### src/rtl/ipf_lcu_feeder.sv
// ipf_lcu_feeder: upstream stage of the in-loop pixel filter.
// Walks a 128x128 8-bit frame one LCU at a time. For each LCU it fetches the
// filter parameters, then streams the LCU's pixels in raster order, in groups
// paced by the filter's busy handshake.
//
// Ports:
//   clk, reset          clock, asynchronous active-high reset
//   start, cfg_lcu_size frame start pulse and LCU size code (0=16, 1=32, 2/3=64)
//   iaddr / idata       frame ROM address and data (data one cycle after address)
//   par_addr / par_data parameter ROM address and data (data one cycle after address)
//   busy                filter busy; rises the cycle after the last pixel of a group
//   in_en / din         pixel valid and pixel to the filter
//   ipf_*, lcu_*        per-LCU filter parameters and LCU position/size
//   done                one-cycle pulse when the whole frame has been delivered
module ipf_lcu_feeder #(
    parameter int unsigned IMG_W = 128,
    parameter int unsigned AW    = 14
) (
    input  logic          clk,
    input  logic          reset,
    input  logic          start,
    input  logic [1:0]    cfg_lcu_size,
    output logic [AW-1:0] iaddr,
    input  logic [7:0]    idata,
    output logic [5:0]    par_addr,
    input  logic [23:0]   par_data,
    input  logic          busy,
    output logic          in_en,
    output logic [7:0]    din,
    output logic [1:0]    ipf_type,
    output logic [4:0]    ipf_band_pos,
    output logic          ipf_wo_class,
    output logic [15:0]   ipf_offset,
    output logic [2:0]    lcu_x,
    output logic [2:0]    lcu_y,
    output logic [1:0]    lcu_size,
    output logic          done
);

    localparam int unsigned ColW = $clog2(IMG_W);

    typedef enum logic [2:0] {
        StIdle,
        StParam,
        StStream,
        StDrain,
        StWaitBusy,
        StDone
    } state_e;

    state_e state_q, state_d;

    logic [1:0]  size_q, size_d;
    logic [2:0]  x_q, x_d, y_q, y_d;
    logic [5:0]  r_q, r_d, c_q, c_d;
    logic        pcnt_q, pcnt_d;
    // Pixel pipeline: iss_q marks a valid iaddr, dv_q a valid idata.
    logic        iss_q, iss_d, dv_q;

    logic [AW-1:0] iaddr_q;
    logic [5:0]    par_addr_q;
    logic          in_en_q, done_q;
    logic [7:0]    din_q;
    logic [1:0]    ipf_type_q;
    logic [4:0]    ipf_band_pos_q;
    logic          ipf_wo_class_q;
    logic [15:0]   ipf_offset_q;
    logic [2:0]    lcu_x_q, lcu_y_q;
    logic [1:0]    lcu_size_q;

    // Geometry derived from the latched size; code 3 aliases code 2.
    logic [1:0] s_eff;
    logic [5:0] n_m1;
    logic [2:0] l_m1;
    logic       last_c, grp_end;
    logic [6:0] row, col;
    logic [5:0] idx_d;

    always_comb begin
        s_eff   = (size_q == 2'd3) ? 2'd2 : size_q;
        n_m1    = {s_eff == 2'd2, s_eff != 2'd0, 4'hf};
        l_m1    = 3'd7 >> s_eff;
        last_c  = (c_q == n_m1);
        // Group 0 covers rows 0..2, every later group a single row.
        grp_end = last_c && (r_q >= 6'd2);
        row     = (7'(x_q) << (3'd4 + 3'(s_eff))) + 7'(r_q);
        col     = (7'(y_q) << (3'd4 + 3'(s_eff))) + 7'(c_q);
        idx_d   = (6'(x_d) << (2'd3 - s_eff)) + 6'(y_d);
    end

    always_comb begin
        state_d = state_q;
        size_d  = size_q;
        x_d     = x_q;
        y_d     = y_q;
        r_d     = r_q;
        c_d     = c_q;
        pcnt_d  = 1'b0;
        iss_d   = 1'b0;
        unique case (state_q)
            StIdle: begin
                if (start && !busy) begin
                    size_d  = cfg_lcu_size;
                    x_d     = '0;
                    y_d     = '0;
                    r_d     = '0;
                    c_d     = '0;
                    state_d = StParam;
                end
            end
            StParam: begin
                pcnt_d = 1'b1;
                if (pcnt_q) begin
                    pcnt_d  = 1'b0;
                    state_d = StStream;
                end
            end
            StStream: begin
                iss_d = 1'b1;
                c_d   = last_c ? 6'd0 : c_q + 6'd1;
                if (last_c) begin
                    r_d = (r_q == n_m1) ? 6'd0 : r_q + 6'd1;
                end
                if (grp_end) begin
                    state_d = StDrain;
                end
            end
            StDrain: begin
                // Leave once the last pixel of the group has gone out on in_en.
                if (!iss_q && !dv_q && !in_en_q) begin
                    state_d = StWaitBusy;
                end
            end
            StWaitBusy: begin
                if (!busy) begin
                    // r wraps to 0 only after the final row of the LCU.
                    if (r_q != 6'd0) begin
                        state_d = StStream;
                    end else if (y_q != l_m1) begin
                        y_d     = y_q + 3'd1;
                        state_d = StParam;
                    end else if (x_q != l_m1) begin
                        y_d     = '0;
                        x_d     = x_q + 3'd1;
                        state_d = StParam;
                    end else begin
                        state_d = StDone;
                    end
                end
            end
            StDone: begin
                state_d = StIdle;
            end
            default: begin
                state_d = StIdle;
            end
        endcase
    end

    always_ff @(posedge clk or posedge reset) begin
        if (reset) begin
            state_q        <= StIdle;
            size_q         <= '0;
            x_q            <= '0;
            y_q            <= '0;
            r_q            <= '0;
            c_q            <= '0;
            pcnt_q         <= 1'b0;
            iss_q          <= 1'b0;
            dv_q           <= 1'b0;
            iaddr_q        <= '0;
            par_addr_q     <= '0;
            in_en_q        <= 1'b0;
            din_q          <= '0;
            done_q         <= 1'b0;
            ipf_type_q     <= '0;
            ipf_band_pos_q <= '0;
            ipf_wo_class_q <= 1'b0;
            ipf_offset_q   <= '0;
            lcu_x_q        <= '0;
            lcu_y_q        <= '0;
            lcu_size_q     <= '0;
        end else begin
            state_q <= state_d;
            size_q  <= size_d;
            x_q     <= x_d;
            y_q     <= y_d;
            r_q     <= r_d;
            c_q     <= c_d;
            pcnt_q  <= pcnt_d;
            iss_q   <= iss_d;
            dv_q    <= iss_q;
            in_en_q <= dv_q;
            done_q  <= (state_d == StDone);
            if (state_q == StStream) begin
                iaddr_q <= AW'({row, col});
            end
            if (dv_q) begin
                din_q <= idata;
            end
            // Address goes out on entry so data is back for the second PARAM cycle.
            if (state_d == StParam && state_q != StParam) begin
                par_addr_q <= idx_d;
            end
            if (state_q == StParam && pcnt_q) begin
                ipf_type_q     <= par_data[23:22];
                ipf_band_pos_q <= par_data[21:17];
                ipf_wo_class_q <= par_data[16];
                ipf_offset_q   <= par_data[15:0];
                lcu_x_q        <= x_q;
                lcu_y_q        <= y_q;
                lcu_size_q     <= size_q;
            end
        end
    end

    assign iaddr        = iaddr_q;
    assign par_addr     = par_addr_q;
    assign in_en        = in_en_q;
    assign din          = din_q;
    assign ipf_type     = ipf_type_q;
    assign ipf_band_pos = ipf_band_pos_q;
    assign ipf_wo_class = ipf_wo_class_q;
    assign ipf_offset   = ipf_offset_q;
    assign lcu_x        = lcu_x_q;
    assign lcu_y        = lcu_y_q;
    assign lcu_size     = lcu_size_q;
    assign done         = done_q;

endmodule

### config.mk
export PLATFORM = ihp-sg13g2
export DESIGN_NAME = ipf_lcu_feeder
export DESIGN_NICKNAME = d
export VERILOG_FILES = /design/src/rtl/ipf_lcu_feeder.sv
export SDC_FILE = /design/constraint.sdc
export NUM_CORES = 1
export LEC_CHECK = 0
export BUFFER_PORTS_ARGS = -buffer_cell sg13g2_buf_2
export CORE_ASPECT_RATIO = 1.4
export CORE_UTILIZATION = 43
export CTS_BUF_LIST = sg13g2_buf_16
export DETAILED_ROUTE_END_ITERATION = 10
export GPL_ROUTABILITY_DRIVEN = 0
export PLACE_DENSITY = 0.73
export REMOVE_ABC_BUFFERS = 1
export SKIP_CTS_REPAIR_TIMING = 1
export SYNTH_ARGS = -nofsm -noshare
export SYNTH_HDL_FRONTEND = slang
export SYNTH_SLANG_ARGS = --single-unit
### constraint.sdc
create_clock -name clk -period 3.7 [get_ports clk]
set_clock_uncertainty 0.05 [all_clocks]
set_input_delay 0.555 -clock clk [delete_from_list [all_inputs] [get_ports clk]]
set_output_delay 0.555 -clock clk [all_outputs]
set_load 0.1 [all_outputs]
==> metrics.md, run 1 <==
| Metric | Value |
|---|---|
| Status | `complete, but fails checks` |
| Failing checks | `fanout limit` |
| Final Hold Viols | `0` |
| Via count | `3308` |
| Most common cell in the netlist | `dfrbpq_1` |
| Die width | `148 µm` |
| Peak VDD IR | `7240 µV` |
| Area leader, netlist | `dfrbpq_1` |
| # port buffers | `99` |
| Drt pass-1 iters | `4` |
| Primary FF master, synth | `dfrbpq_1` |
| Fraction of layout instances using a drive strength above 1 | `0.232` |
| Largest net degree at the start of global routing | `17` |
| Library cells used by synthesis | `30` |
| Ys Warns | `1` |
| First-pass GRT wire length | `23300 µm` |
| R2R Path End | `par_addr[4]` |
| Worst endpoint required time | `3.74 ns` |
| Tightest Hold Check Type | `reg -> reg` |
| Period utilisation layout | `0.566` |
| ANT cells | `0` |
| Fmax | `478 MHz` |
| Slew headroom | `0.750` |
| MaxCap Viol Count | `0` |
| Die Area | `28600 µm²` |
| Die height | `193 µm` |
| Final min period | `2.09 ns` |
| Vias/cell | `6.29` |
| Initial Util | `0.441` |
| RSZ-0062 raised after global routing | `false` |
| Final setup vio count | `0` |
| Insertion delay of the later-clocked pin in the worst-skew pair | `0.22 ns` |
| CTS tree | `built` |
| Total track usage | `0.0732` |
| Setup tns final | `0 ns` |
| Top-area cell type share of the netlist area | `0.561` |
| HPWL after DPL | `11700 µm` |
| P_leak | `560 nW` |
| # clock sinks | `88` |
| Worst setup startpoint | `y_q[2]` |
| PD cells | `485 nW/µm²` |
| Critical path peak fanout | `6` |
| Worst path arrival time | `2.13 ns` |
| Worst-path clk slew | `0.02 ns` |
| Cell Count, Final, Fillers Out | `526` |
| Initial antenna violation count | `0` |
| Worst-margin pin slew | `0.628 ns` |
| Max-fanout violation count | `1` |
| DRC viols | `0` |
| Total Wirelength | `14900 µm` |
| Vias in the first global route | `3508` |
| Synth top area cells | `dfrbpq_1, mux2_1, o21ai_1` |
| Final WS setup | `1.61 ns` |
| Core ar. | `17400 µm²` |
| Remaining Overflow, GRT | `0` |
| P&R area growth vs syn | `22.0%` |
| Start of the worst register-to-register path | `y_q[2]` |
| Critical path startpoint category | `register` |
| Synthesized cell area | `7680 µm²` |
| Seq/Total Area, Yosys | `0.561` |
| # IOs | `100` |
| Fin. max-slew vios | `0` |
| Core Util, Final | `0.538` |
| Clock root buffer | `buf_16` |
| Pre-CTS setup slack | `1.48 ns` |
| Worst Setup End Kind | `register` |
| Total chip power | `4.54 mW` |
| Top post-synthesis cells by count | `dfrbpq_1, mux2_1, o21ai_1, nand2_1, nor2_1` |
| Routed Antenna Nets | `0` |
| DR WL Metal4 | `578 µm` |
| Metal2 WL | `8190 µm` |
| Worst hold path startpoint | `iss_q` |
| R2r setup slk | `1.61 ns` |
| Fill cells | `969` |
| Avg Cell Area, Syn | `19.8 µm²` |
| WL/cell | `28.3 µm` |
| Number of CTS-inserted buffers | `17` |
| Layout Nets | `558` |
| N_taps | `0` |
| Synth Register Bits | `88` |
| Reg2reg path depth | `10` |
| Metal3 wire length | `6120 µm` |
| Clock Path Buffers | `2` |
| Htree depth | `4` |
| Number of DRC markers in iteration 0 | `188` |
| Total placed cells including tap cells | `501` |
| Worst setup path endpoint | `par_addr[4]` |
| Critical path class | `reg -> reg` |
| Cells after synthesis | `387` |
| Cell Rows | `41` |
[worst min path at each step]
| stage | slack (ns) | endpoint | cells past startpoint |
|---|---|---|---|
| after global routing | 0.17 | dv_q | 0 |
| after global placement | 0.14 | dv_q | 0 |
| final | 0.15 | dv_q | 0 |
| after detailed placement | 0.15 | dv_q | 0 |
| after CTS | 0.13 | dv_q | 0 |
| after floorplan | 0.14 | dv_q | 0 |
[sequential cells by signal (all words and copies together) (netlist names), 5 cells and up]
name / cells
c_q: 6
din: 8
iaddr: 14
ipf_band_pos: 5
ipf_offset: 16
par_addr: 6
r_q: 6
[report_power, final]
part	switching (mW)	internal, mW
sequential	0.132	1.75
clock	0.295	0.668
combinational	1.28	0.413
total	1.71	2.84
[cell usage in the layout, fill, tap and decap left out, types with 8 or more instances in the layout]
master	count
nand2_1	33
nand3_1	10
inv_1	27
buf_1	36
buf_2	99
xor2_1	9
buf_16	17
nor2_1	30
a221oi_1	8
dfrbpq_1	88
a21oi_1	13
nor3_1	9
mux2_1	51
o21ai_1	37
[worst max-delay path, stage by stage, from the launching register on]
cell and delay [ns]:
dfrbpq_1 0.23, buf_1 0.19, xor2_1 0.17, a22oi_1 0.18, nand2b_1 0.14, a221oi_1 0.31, and3_1 0.22, a221oi_1 0.13
nor4_2 0.18, xnor2_1 0.13, o21ai_1 0.06
[through the flow]
stage	hold slack (ns)	cell area (µm²)
3_3_place_gp	0.144	8560
2_1_floorplan	0.144	7400
4_1_cts	0.134	9370
6_report	0.155	9370
3_5_place_dp	0.147	8560
5_1_grt	0.167	9370
[cell type report]
class / instances / area, µm² / area share
clock buffer: 17 / 771 / 0.0823
inverter: 19 / 103 / 0.0110
sequential: 88 / 4310 / 0.460
clock inverter: 8 / 43.5 / 0.00465
multi-input combinational: 259 / 2980 / 0.318
timing repair buffer: 135 / 1160 / 0.124
[cell families (layout without fill, tap and decap cells)]
family,after synthesis,in the layout,synth area share
compound gates,67,67,0.0879
mux,51,51,0.121
simple gates,125,125,0.150
flops,88,88,0.561
xor+xnor,16,16,0.0302
buf+inv,40,179,0.0501
[routing by layer]
layer	vias up	global-route usage	part of all wire
Metal4	0	0.00404	0.039
Metal5	-	0	0
Metal3	85	0.107	0.41
Metal1	1707	-	-
Metal2	1516	0.192	0.55
Note: power is estimated with default switching activity, not from simulation.
==> run 2: changes to the inputs <==
--- a/config.mk
+++ b/config.mk
@@ -5,13 +5,14 @@
 export SDC_FILE = /design/constraint.sdc
 export NUM_CORES = 1
 export LEC_CHECK = 0
+export ABC_AREA = 1
 export BUFFER_PORTS_ARGS = -buffer_cell sg13g2_buf_2
 export CORE_ASPECT_RATIO = 1.4
 export CORE_UTILIZATION = 43
 export CTS_BUF_LIST = sg13g2_buf_16
 export DETAILED_ROUTE_END_ITERATION = 10
 export GPL_ROUTABILITY_DRIVEN = 0
-export PLACE_DENSITY = 0.73
+export PLACE_DENSITY = 0.74
 export REMOVE_ABC_BUFFERS = 1
 export SKIP_CTS_REPAIR_TIMING = 1
 export SYNTH_ARGS = -nofsm -noshare
==> constraint.sdc (replaced) <==
create_clock -name clk -period 2 [get_ports clk]
set_clock_uncertainty 0.05 [all_clocks]
set_input_delay 0.3 -clock clk [delete_from_list [all_inputs] [get_ports clk]]
set_output_delay 0.3 -clock clk [all_outputs]
set_load 0.1 [all_outputs]
==> metrics.md, run 2 <==
| Metric | Value |
|---|---|
| # IOs | `100 (unchanged)` |
| Seq/Total Area, Yosys | `0.588 (+0.0267)` |
| Most frequent cells in the layout | `buf_2, dfrbpq_1, inv_1, nand2_1, nor2_1` |
| Fin. max-slew vios | `0 (unchanged)` |
| WL/cell | `26.0 µm (-8.2%)` |
| Critical Path Max Stage Delay | `0.29 ns (-0.02 ns)` |
| Status | `complete, but fails checks` |
| # clock sinks | `88 (unchanged)` |
| Failing checks | `fanout limit` |
| Final Hold Viols | `0 (unchanged)` |
| Max-fanout violation count | `1 (unchanged)` |
| Area leader, netlist | `dfrbpq_1` |
| Avg Cell Area, Syn | `18.7 µm² (-6.0%)` |
| Layout Nets | `568 (+1.8%)` |
| Number of CTS-inserted buffers | `17 (unchanged)` |
| DRC viols | `0 (unchanged)` |
| Final setup vio count | `0 (unchanged)` |
| First-pass GRT wire length | `22100 µm (-4.9%)` |
| Die height | `189 µm (-1.9%)` |
| Total Wirelength | `13900 µm (-6.5%)` |
| Tightest Hold Check Type | `reg -> reg` |
| Total track usage | `0.0720 (-0.00119)` |
| Largest net degree at the start of global routing | `17 (unchanged)` |
| Worst path arrival time | `1.84 ns (-0.29 ns)` |
| Multi-input logic area | `2680 µm² (-10%)` |
| Critical path peak fanout | `8 (+2)` |
| Die width | `145 µm (-1.8%)` |
| Insertion delay of the later-clocked pin in the worst-skew pair | `0.22 ns (about the same)` |
| Final min period | `1.79 ns (-0.301 ns)` |
| Critical path startpoint category | `register` |
| Worst path bufs/invs | `2 (+1)` |
| Most common cell in the netlist | `dfrbpq_1` |
| P&R area growth vs syn | `24.6%` |
| Cells after synthesis | `393 (+1.6%)` |
| Clock root buffer | `buf_16` |
| Seq. cell area | `4310 µm² (unchanged)` |
| Library cells used by synthesis | `27 (-10%)` |
| Compound-Gate Fraction of Synth Area | `0.0866 (-0.00128)` |
| Remaining Overflow, GRT | `0 (unchanged)` |
| Total placed cells including tap cells | `511 (+2.0%)` |
| ANT cells | `0 (unchanged)` |
| Synth Register Bits | `88 (unchanged)` |
| Via count | `3172 (-4.1%)` |
| XOR/XNOR Fraction of Synth Area | `0.0277 (-0.00252)` |
| Top-area cell type share of the netlist area | `0.588 (+0.0267)` |
| Worst path slowest cell | `nor3_2` |
| Synth top area cells | `dfrbpq_1, mux2_1, nand2_1` |
| CP Cell Sequence | `nor2_2 -> buf_1 -> nor2_1 -> nor3_2 -> nand3_1 -> nand3_1 -> nand2_1 -> nor3_2 -> inv_2 -> nor3_1 -> a21o_1` |
| Final WS setup | `0.207 ns (-1.40 ns)` |
| Top post-synthesis cells by count | `dfrbpq_1, nand2_1, nor2_1, inv_1, mux2_1` |
| Fmax | `558 MHz (+17%)` |
| Initial Util | `0.441 (about the same)` |
| Period utilisation layout | `0.897 (+0.331)` |
| # port buffers | `99 (unchanged)` |
| RSZ-0062 raised after global routing | `false` |
| Routed Antenna Nets | `0 (unchanged)` |
| Primary FF master, synth | `dfrbpq_1` |
| Largest family of logic cells by synthesized area | `simple AND/OR/NAND/NOR gates` |
| Cell Rows | `40 (-2.4%)` |
| Worst-margin pin slew | `0.318 ns (-0.310 ns)` |
| Initial antenna violation count | `0 (unchanged)` |
| Clock Path Buffers | `2 (unchanged)` |
| MaxCap Viol Count | `0 (unchanged)` |
| N_taps | `0 (unchanged)` |
| Critical path class | `reg -> reg` |
| Commonest non-fill, non-tap cell in the layout | `buf_2` |
| HPWL after DPL | `10900 µm (-7.0%)` |
| Cell Count, Final, Fillers Out | `536 (+1.9%)` |
| Worst path top cell family by delay | `simple AND/OR/NAND/NOR gates` |
| Fraction of layout instances using a drive strength above 1 | `0.254 (+0.0218)` |
| CTS tree | `built` |
| Core ar. | `16600 µm² (-4.5%)` |
| Fill cells | `925 (-4.5%)` |
| Peak VDD IR | `8980 µV (+24%)` |
| Vias in the first global route | `3320 (-5.4%)` |
| Synthesized cell area | `7330 µm² (-4.5%)` |
| Ys Warns | `1 (unchanged)` |
| PD cells | `959 nW/µm² (+98%)` |
| Drt pass-1 iters | `4 (unchanged)` |
| P_leak | `525 nW (-6.3%)` |
| Worst Setup End Kind | `register` |
| Largest register FFs | `16 (unchanged)` |
| Setup tns final | `0 ns (unchanged)` |
| Worst Hold Slack | `0.153 ns (-0.00179 ns)` |
| Htree depth | `4 (unchanged)` |
| Die Area | `27500 µm² (-3.6%)` |
| Pre-CTS setup slack | `0.209 ns (-1.27 ns)` |
| Slew headroom | `0.873 (+0.124)` |
| Number of DRC markers in iteration 0 | `162 (-14%)` |
| Simple-gate share of the synthesized area | `0.160 (+0.00984)` |
| Mux cell area share after synthesis | `0.0916 (-0.0289)` |
| Worst-path clk slew | `0.02 ns (about the same)` |
| Worst endpoint required time | `2.05 ns (-1.69 ns)` |
| Vias/cell | `5.92 (-5.9%)` |
[run 2: cells by family after synthesis]
| group | Yosys count |
|---|---|
| AND/OR/NAND/NOR | 140 |
| flip-flops | 88 |
| AO/OA/AOI/OAI | 65 |
| buffers and inverters | 49 |
| multiplexers | 37 |
| XOR/XNOR | 14 |
[run 2: layout make-up]
cell class	count	area share
Multi-Input combinational cell	256	0.293
Clock buffer	17	0.0844
Inverter	40	0.0242
Sequential cell	88	0.472
Timing Repair Buffer	127	0.121
Clock inverter	8	0.00477
[run 2: final timing paths]
check,from,to,slack (ns),depth (start not counted)
worst max register to register,size_q[1],par_addr[1],0.21,11
worst min register to register,iss_q,dv_q,0.15,0
worst max-delay path,size_q[1],par_addr[1],0.21,11
worst min-delay path,iss_q,dv_q,0.15,0
min in group asynchronous,reset,ipf_offset[0],0.37,2
max in group asynchronous,reset,lcu_x[0],0.99,4
[run 2: where the power goes]
part	internal, mW	total, mW	switching [mW]
registers	3.34	3.58	0.243
logic	0.811	3.40	2.59
clock network	1.24	1.78	0.544
[run 2: through the flow]
step	utilization	power, mW	cell area (µm²)
2_1_floorplan	-	6.28	7210
3_3_place_gp	0.500	6.97	8310
3_5_place_dp	0.500	7.01	8310
4_1_cts	0.549	8.82	9130
5_1_grt	0.549	9.10	9130
6_report	0.549	8.76	9130
[run 2: routing by layer]
layer	routed length, µm	part of all wire	GRT usage	vias to the layer above
Metal1	-	-	-	1655
Metal2	7640	0.55	0.195	1428
Metal3	5700	0.41	0.102	87
Metal4	581	0.042	0.00369	2
Metal5	6	0.00043	0	-
==> run 3: changes to the inputs <==
--- a/config.mk
+++ b/config.mk
@@ -7,12 +7,14 @@
 export LEC_CHECK = 0
 export ABC_AREA = 1
 export BUFFER_PORTS_ARGS = -buffer_cell sg13g2_buf_2
+export CELL_PAD_IN_SITES_DETAIL_PLACEMENT = 1
+export CELL_PAD_IN_SITES_GLOBAL_PLACEMENT = 1
 export CORE_ASPECT_RATIO = 1.4
 export CORE_UTILIZATION = 43
 export CTS_BUF_LIST = sg13g2_buf_16
 export DETAILED_ROUTE_END_ITERATION = 10
 export GPL_ROUTABILITY_DRIVEN = 0
-export PLACE_DENSITY = 0.74
+export PLACE_DENSITY = 0.88
 export REMOVE_ABC_BUFFERS = 1
 export SKIP_CTS_REPAIR_TIMING = 1
 export SYNTH_ARGS = -nofsm -noshare
==> metrics.md, run 3 (same netlist as run 2, synthesis figures left out) <==
| Metric | Value |
|---|---|
| Cell Rows | `40 (unchanged)` |
| # IOs | `100 (unchanged)` |
| Metal3 wire length | `6540 µm (+15%)` |
| DRC viols | `0 (unchanged)` |
| Multi-input logic area | `2680 µm² (+0.14%)` |
| Final min period | `1.85 ns (+0.0584 ns)` |
| Hold Crit Depth | `0 (unchanged)` |
| First-pass GRT wire length | `24900 µm (+13%)` |
| Commonest non-fill, non-tap cell in the layout | `buf_2` |
| Fin area | `9210 µm² (+0.85%)` |
| Tightest Hold Check Type | `reg -> reg` |
| CP Cell Sequence | `nor2_2 -> xnor2_1 -> nand2_2 -> nor2_2 -> nand3_1 -> nand2_1 -> nand2_1 -> nor2b_2 -> nor2_2 -> nor2_1 -> a21oi_2 -> nor3_2 -> nor2b_1 -> nand2_1 -> nand2_1` |
| DR WL Metal4 | `242 µm (-58%)` |
| Core Util, Final | `0.554 (+0.00469)` |
| Post-place instance area | `8340 µm² (+0.35%)` |
| Metal2 WL | `9320 µm (+22%)` |
| Remaining Overflow, GRT | `0 (unchanged)` |
| WL/cell | `29.7 µm (+14%)` |
| P&R area growth vs syn | `25.6%` |
| Sequential power share | `0.404 (-0.005)` |
| Worst setup path endpoint | `par_addr[4]` |
| Total chip power | `8.91 mW (+1.7%)` |
| Worst setup startpoint | `size_q[1]` |
| Most used cell along the critical path | `nand2_1` |
| ANT cells | `0 (unchanged)` |
| Seq. cell area | `4310 µm² (unchanged)` |
| Worst-margin pin slew | `0.289 ns (-0.0290 ns)` |
| P_int | `5.44 mW (+0.99%)` |
| Final WS setup | `0.149 ns (-0.0584 ns)` |
| Clock Path Buffers | `2 (unchanged)` |
| Total Wirelength | `16100 µm (+16%)` |
| Peak VDD IR | `9400 µV (+4.6%)` |
| Htree depth | `4 (unchanged)` |
| Total placed cells including tap cells | `515 (+0.78%)` |
| Final Hold Viols | `0 (unchanged)` |
| Switch Pwr | `3.47 mW (+2.9%)` |
| MaxCap Viol Count | `0 (unchanged)` |
| Largest register FFs | `16 (unchanged)` |
| # clock sinks | `88 (unchanged)` |
| Worst path arrival time | `1.90 ns (+0.06 ns)` |
| Die width | `145 µm (unchanged)` |
| HPWL after DPL | `12400 µm (+14%)` |
| Fin. max-slew vios | `0 (unchanged)` |
| Clock root buffer | `buf_16` |
| CTS tree | `built` |
| Worst endpoint required time | `2.05 ns (about the same)` |
| RSZ-0062 raised after global routing | `true` |
| Drt pass-1 iters | `4 (unchanged)` |
| Fraction of layout instances using a drive strength above 1 | `0.255 (+0.000881)` |
| Core ar. | `16600 µm² (unchanged)` |
| R2r setup slk | `0.15 ns (-0.06 ns)` |
| Slew headroom | `0.885 (+0.0116)` |
| Failing checks | `fanout limit` |
| Via count | `3247 (+2.4%)` |
| Worst path bufs/invs | `0 (-2)` |
| Worst Setup End Kind | `register` |
| Critical Path Max Stage Delay | `0.22 ns (-0.07 ns)` |
| Status | `complete, but fails checks` |
| Pre-CTS setup slack | `0.114 ns (-0.0956 ns)` |
| R2R Path End | `par_addr[4]` |
| Start of the worst register-to-register path | `size_q[1]` |
| Switching share of power | `0.390 (+0.00451)` |
| Worst path top cell family by delay | `simple AND/OR/NAND/NOR gates` |
| Critical path peak fanout | `8 (unchanged)` |
| Die Area | `27500 µm² (unchanged)` |
| Critical path class | `reg -> reg` |
| Max-fanout violation count | `1 (unchanged)` |
| Period utilisation layout | `0.926 (+0.0292)` |
| PD cells | `967 nW/µm² (+0.88%)` |
| Largest net degree at the start of global routing | `17 (unchanged)` |
| Die height | `189 µm (unchanged)` |
| Vias in the first global route | `3478 (+4.8%)` |
| Fmax | `540 MHz (-3.2%)` |
| Clock power frac | `0.201 (-0.002)` |
| Routed Antenna Nets | `0 (unchanged)` |
| N_taps | `0 (unchanged)` |
| Total track usage | `0.0816 (+0.00960)` |
| Number of CTS-inserted buffers | `17 (unchanged)` |
| Layout Nets | `574 (+1.1%)` |
| Final setup vio count | `0 (unchanged)` |
| Cell Count, Final, Fillers Out | `542 (+1.1%)` |
| Worst-path clk slew | `0.02 ns (about the same)` |
| Number of DRC markers in iteration 0 | `172 (+6.2%)` |
| WP depth | `15 (+4)` |
| Reg2reg path depth | `15 (+4)` |
| Initial antenna violation count | `0 (unchanged)` |
| Worst path slowest cell | `dfrbpq_1` |
| Combinational share of power | `0.395 (+0.007)` |
| Initial Util | `0.441 (unchanged)` |
| Insertion delay of the later-clocked pin in the worst-skew pair | `0.22 ns (about the same)` |
| Most frequent cells in the layout | `buf_2, dfrbpq_1, inv_1, nand2_1, nor2_1` |
| Vias/cell | `5.99 (+1.2%)` |
| P_leak | `471 nW (-10%)` |
| Critical path startpoint category | `register` |
| # port buffers | `99 (unchanged)` |
| Fill cells | `1080 (+17%)` |
## run 3: final cells by class
| class | count | area share |
|---|---|---|
| repair buffers | 133 | 0.128 |
| clock buffers | 17 | 0.0837 |
| inverters | 40 | 0.0238 |
| clock inverters | 8 | 0.00473 |
| multi-input cells | 256 | 0.291 |
| flip-flops and latches | 88 | 0.468 |
## run 3: power groups by stage
stage / logic (mW) / registers, mW / clock network (mW)
global route: 3.70 / 3.66 / 1.87
CTS: 3.49 / 3.61 / 1.81
detailed placement: 3.46 / 3.62 / 0
finish: 3.52 / 3.60 / 1.79
floorplan: 0.883 / 5.40 / 0
global placement: 3.41 / 3.58 / 0
## run 3: stage by stage
step,setup TNS [ns],hold WS (ns)
2_1_floorplan,-6.98,0.144
5_1_grt,-0.0139,0.159
4_1_cts,0,0.157
6_report,0,0.157
3_3_place_gp,0,0.147
3_5_place_dp,0,0.149
## run 3: how the worst min path moves through the flow
stage,slack [ns],end,from
4_1_cts,0.16,dv_q,iss_q
3_3_place_gp,0.15,dv_q,iss_q
6_report,0.16,dv_q,iss_q
2_1_floorplan,0.14,dv_q,iss_q
5_1_grt,0.16,dv_q,iss_q
3_5_place_dp,0.15,dv_q,iss_q
## run 3: routing by layer
layer   track usage  part of all wire
Metal5            0                 0
Metal4      0.00117             0.015
Metal3        0.112              0.41
Metal2        0.228              0.58
## run 3: worst reg2reg max path, delay by kind of cell, from the launching register on
family | cells | stage delay [ns]
AOI/OAI and AO/OA | 1 | 0.09
xor gates and xnor gates | 1 | 0.18
DFF | 1 | 0.22
and+or+nand+nor | 13 | 1.21
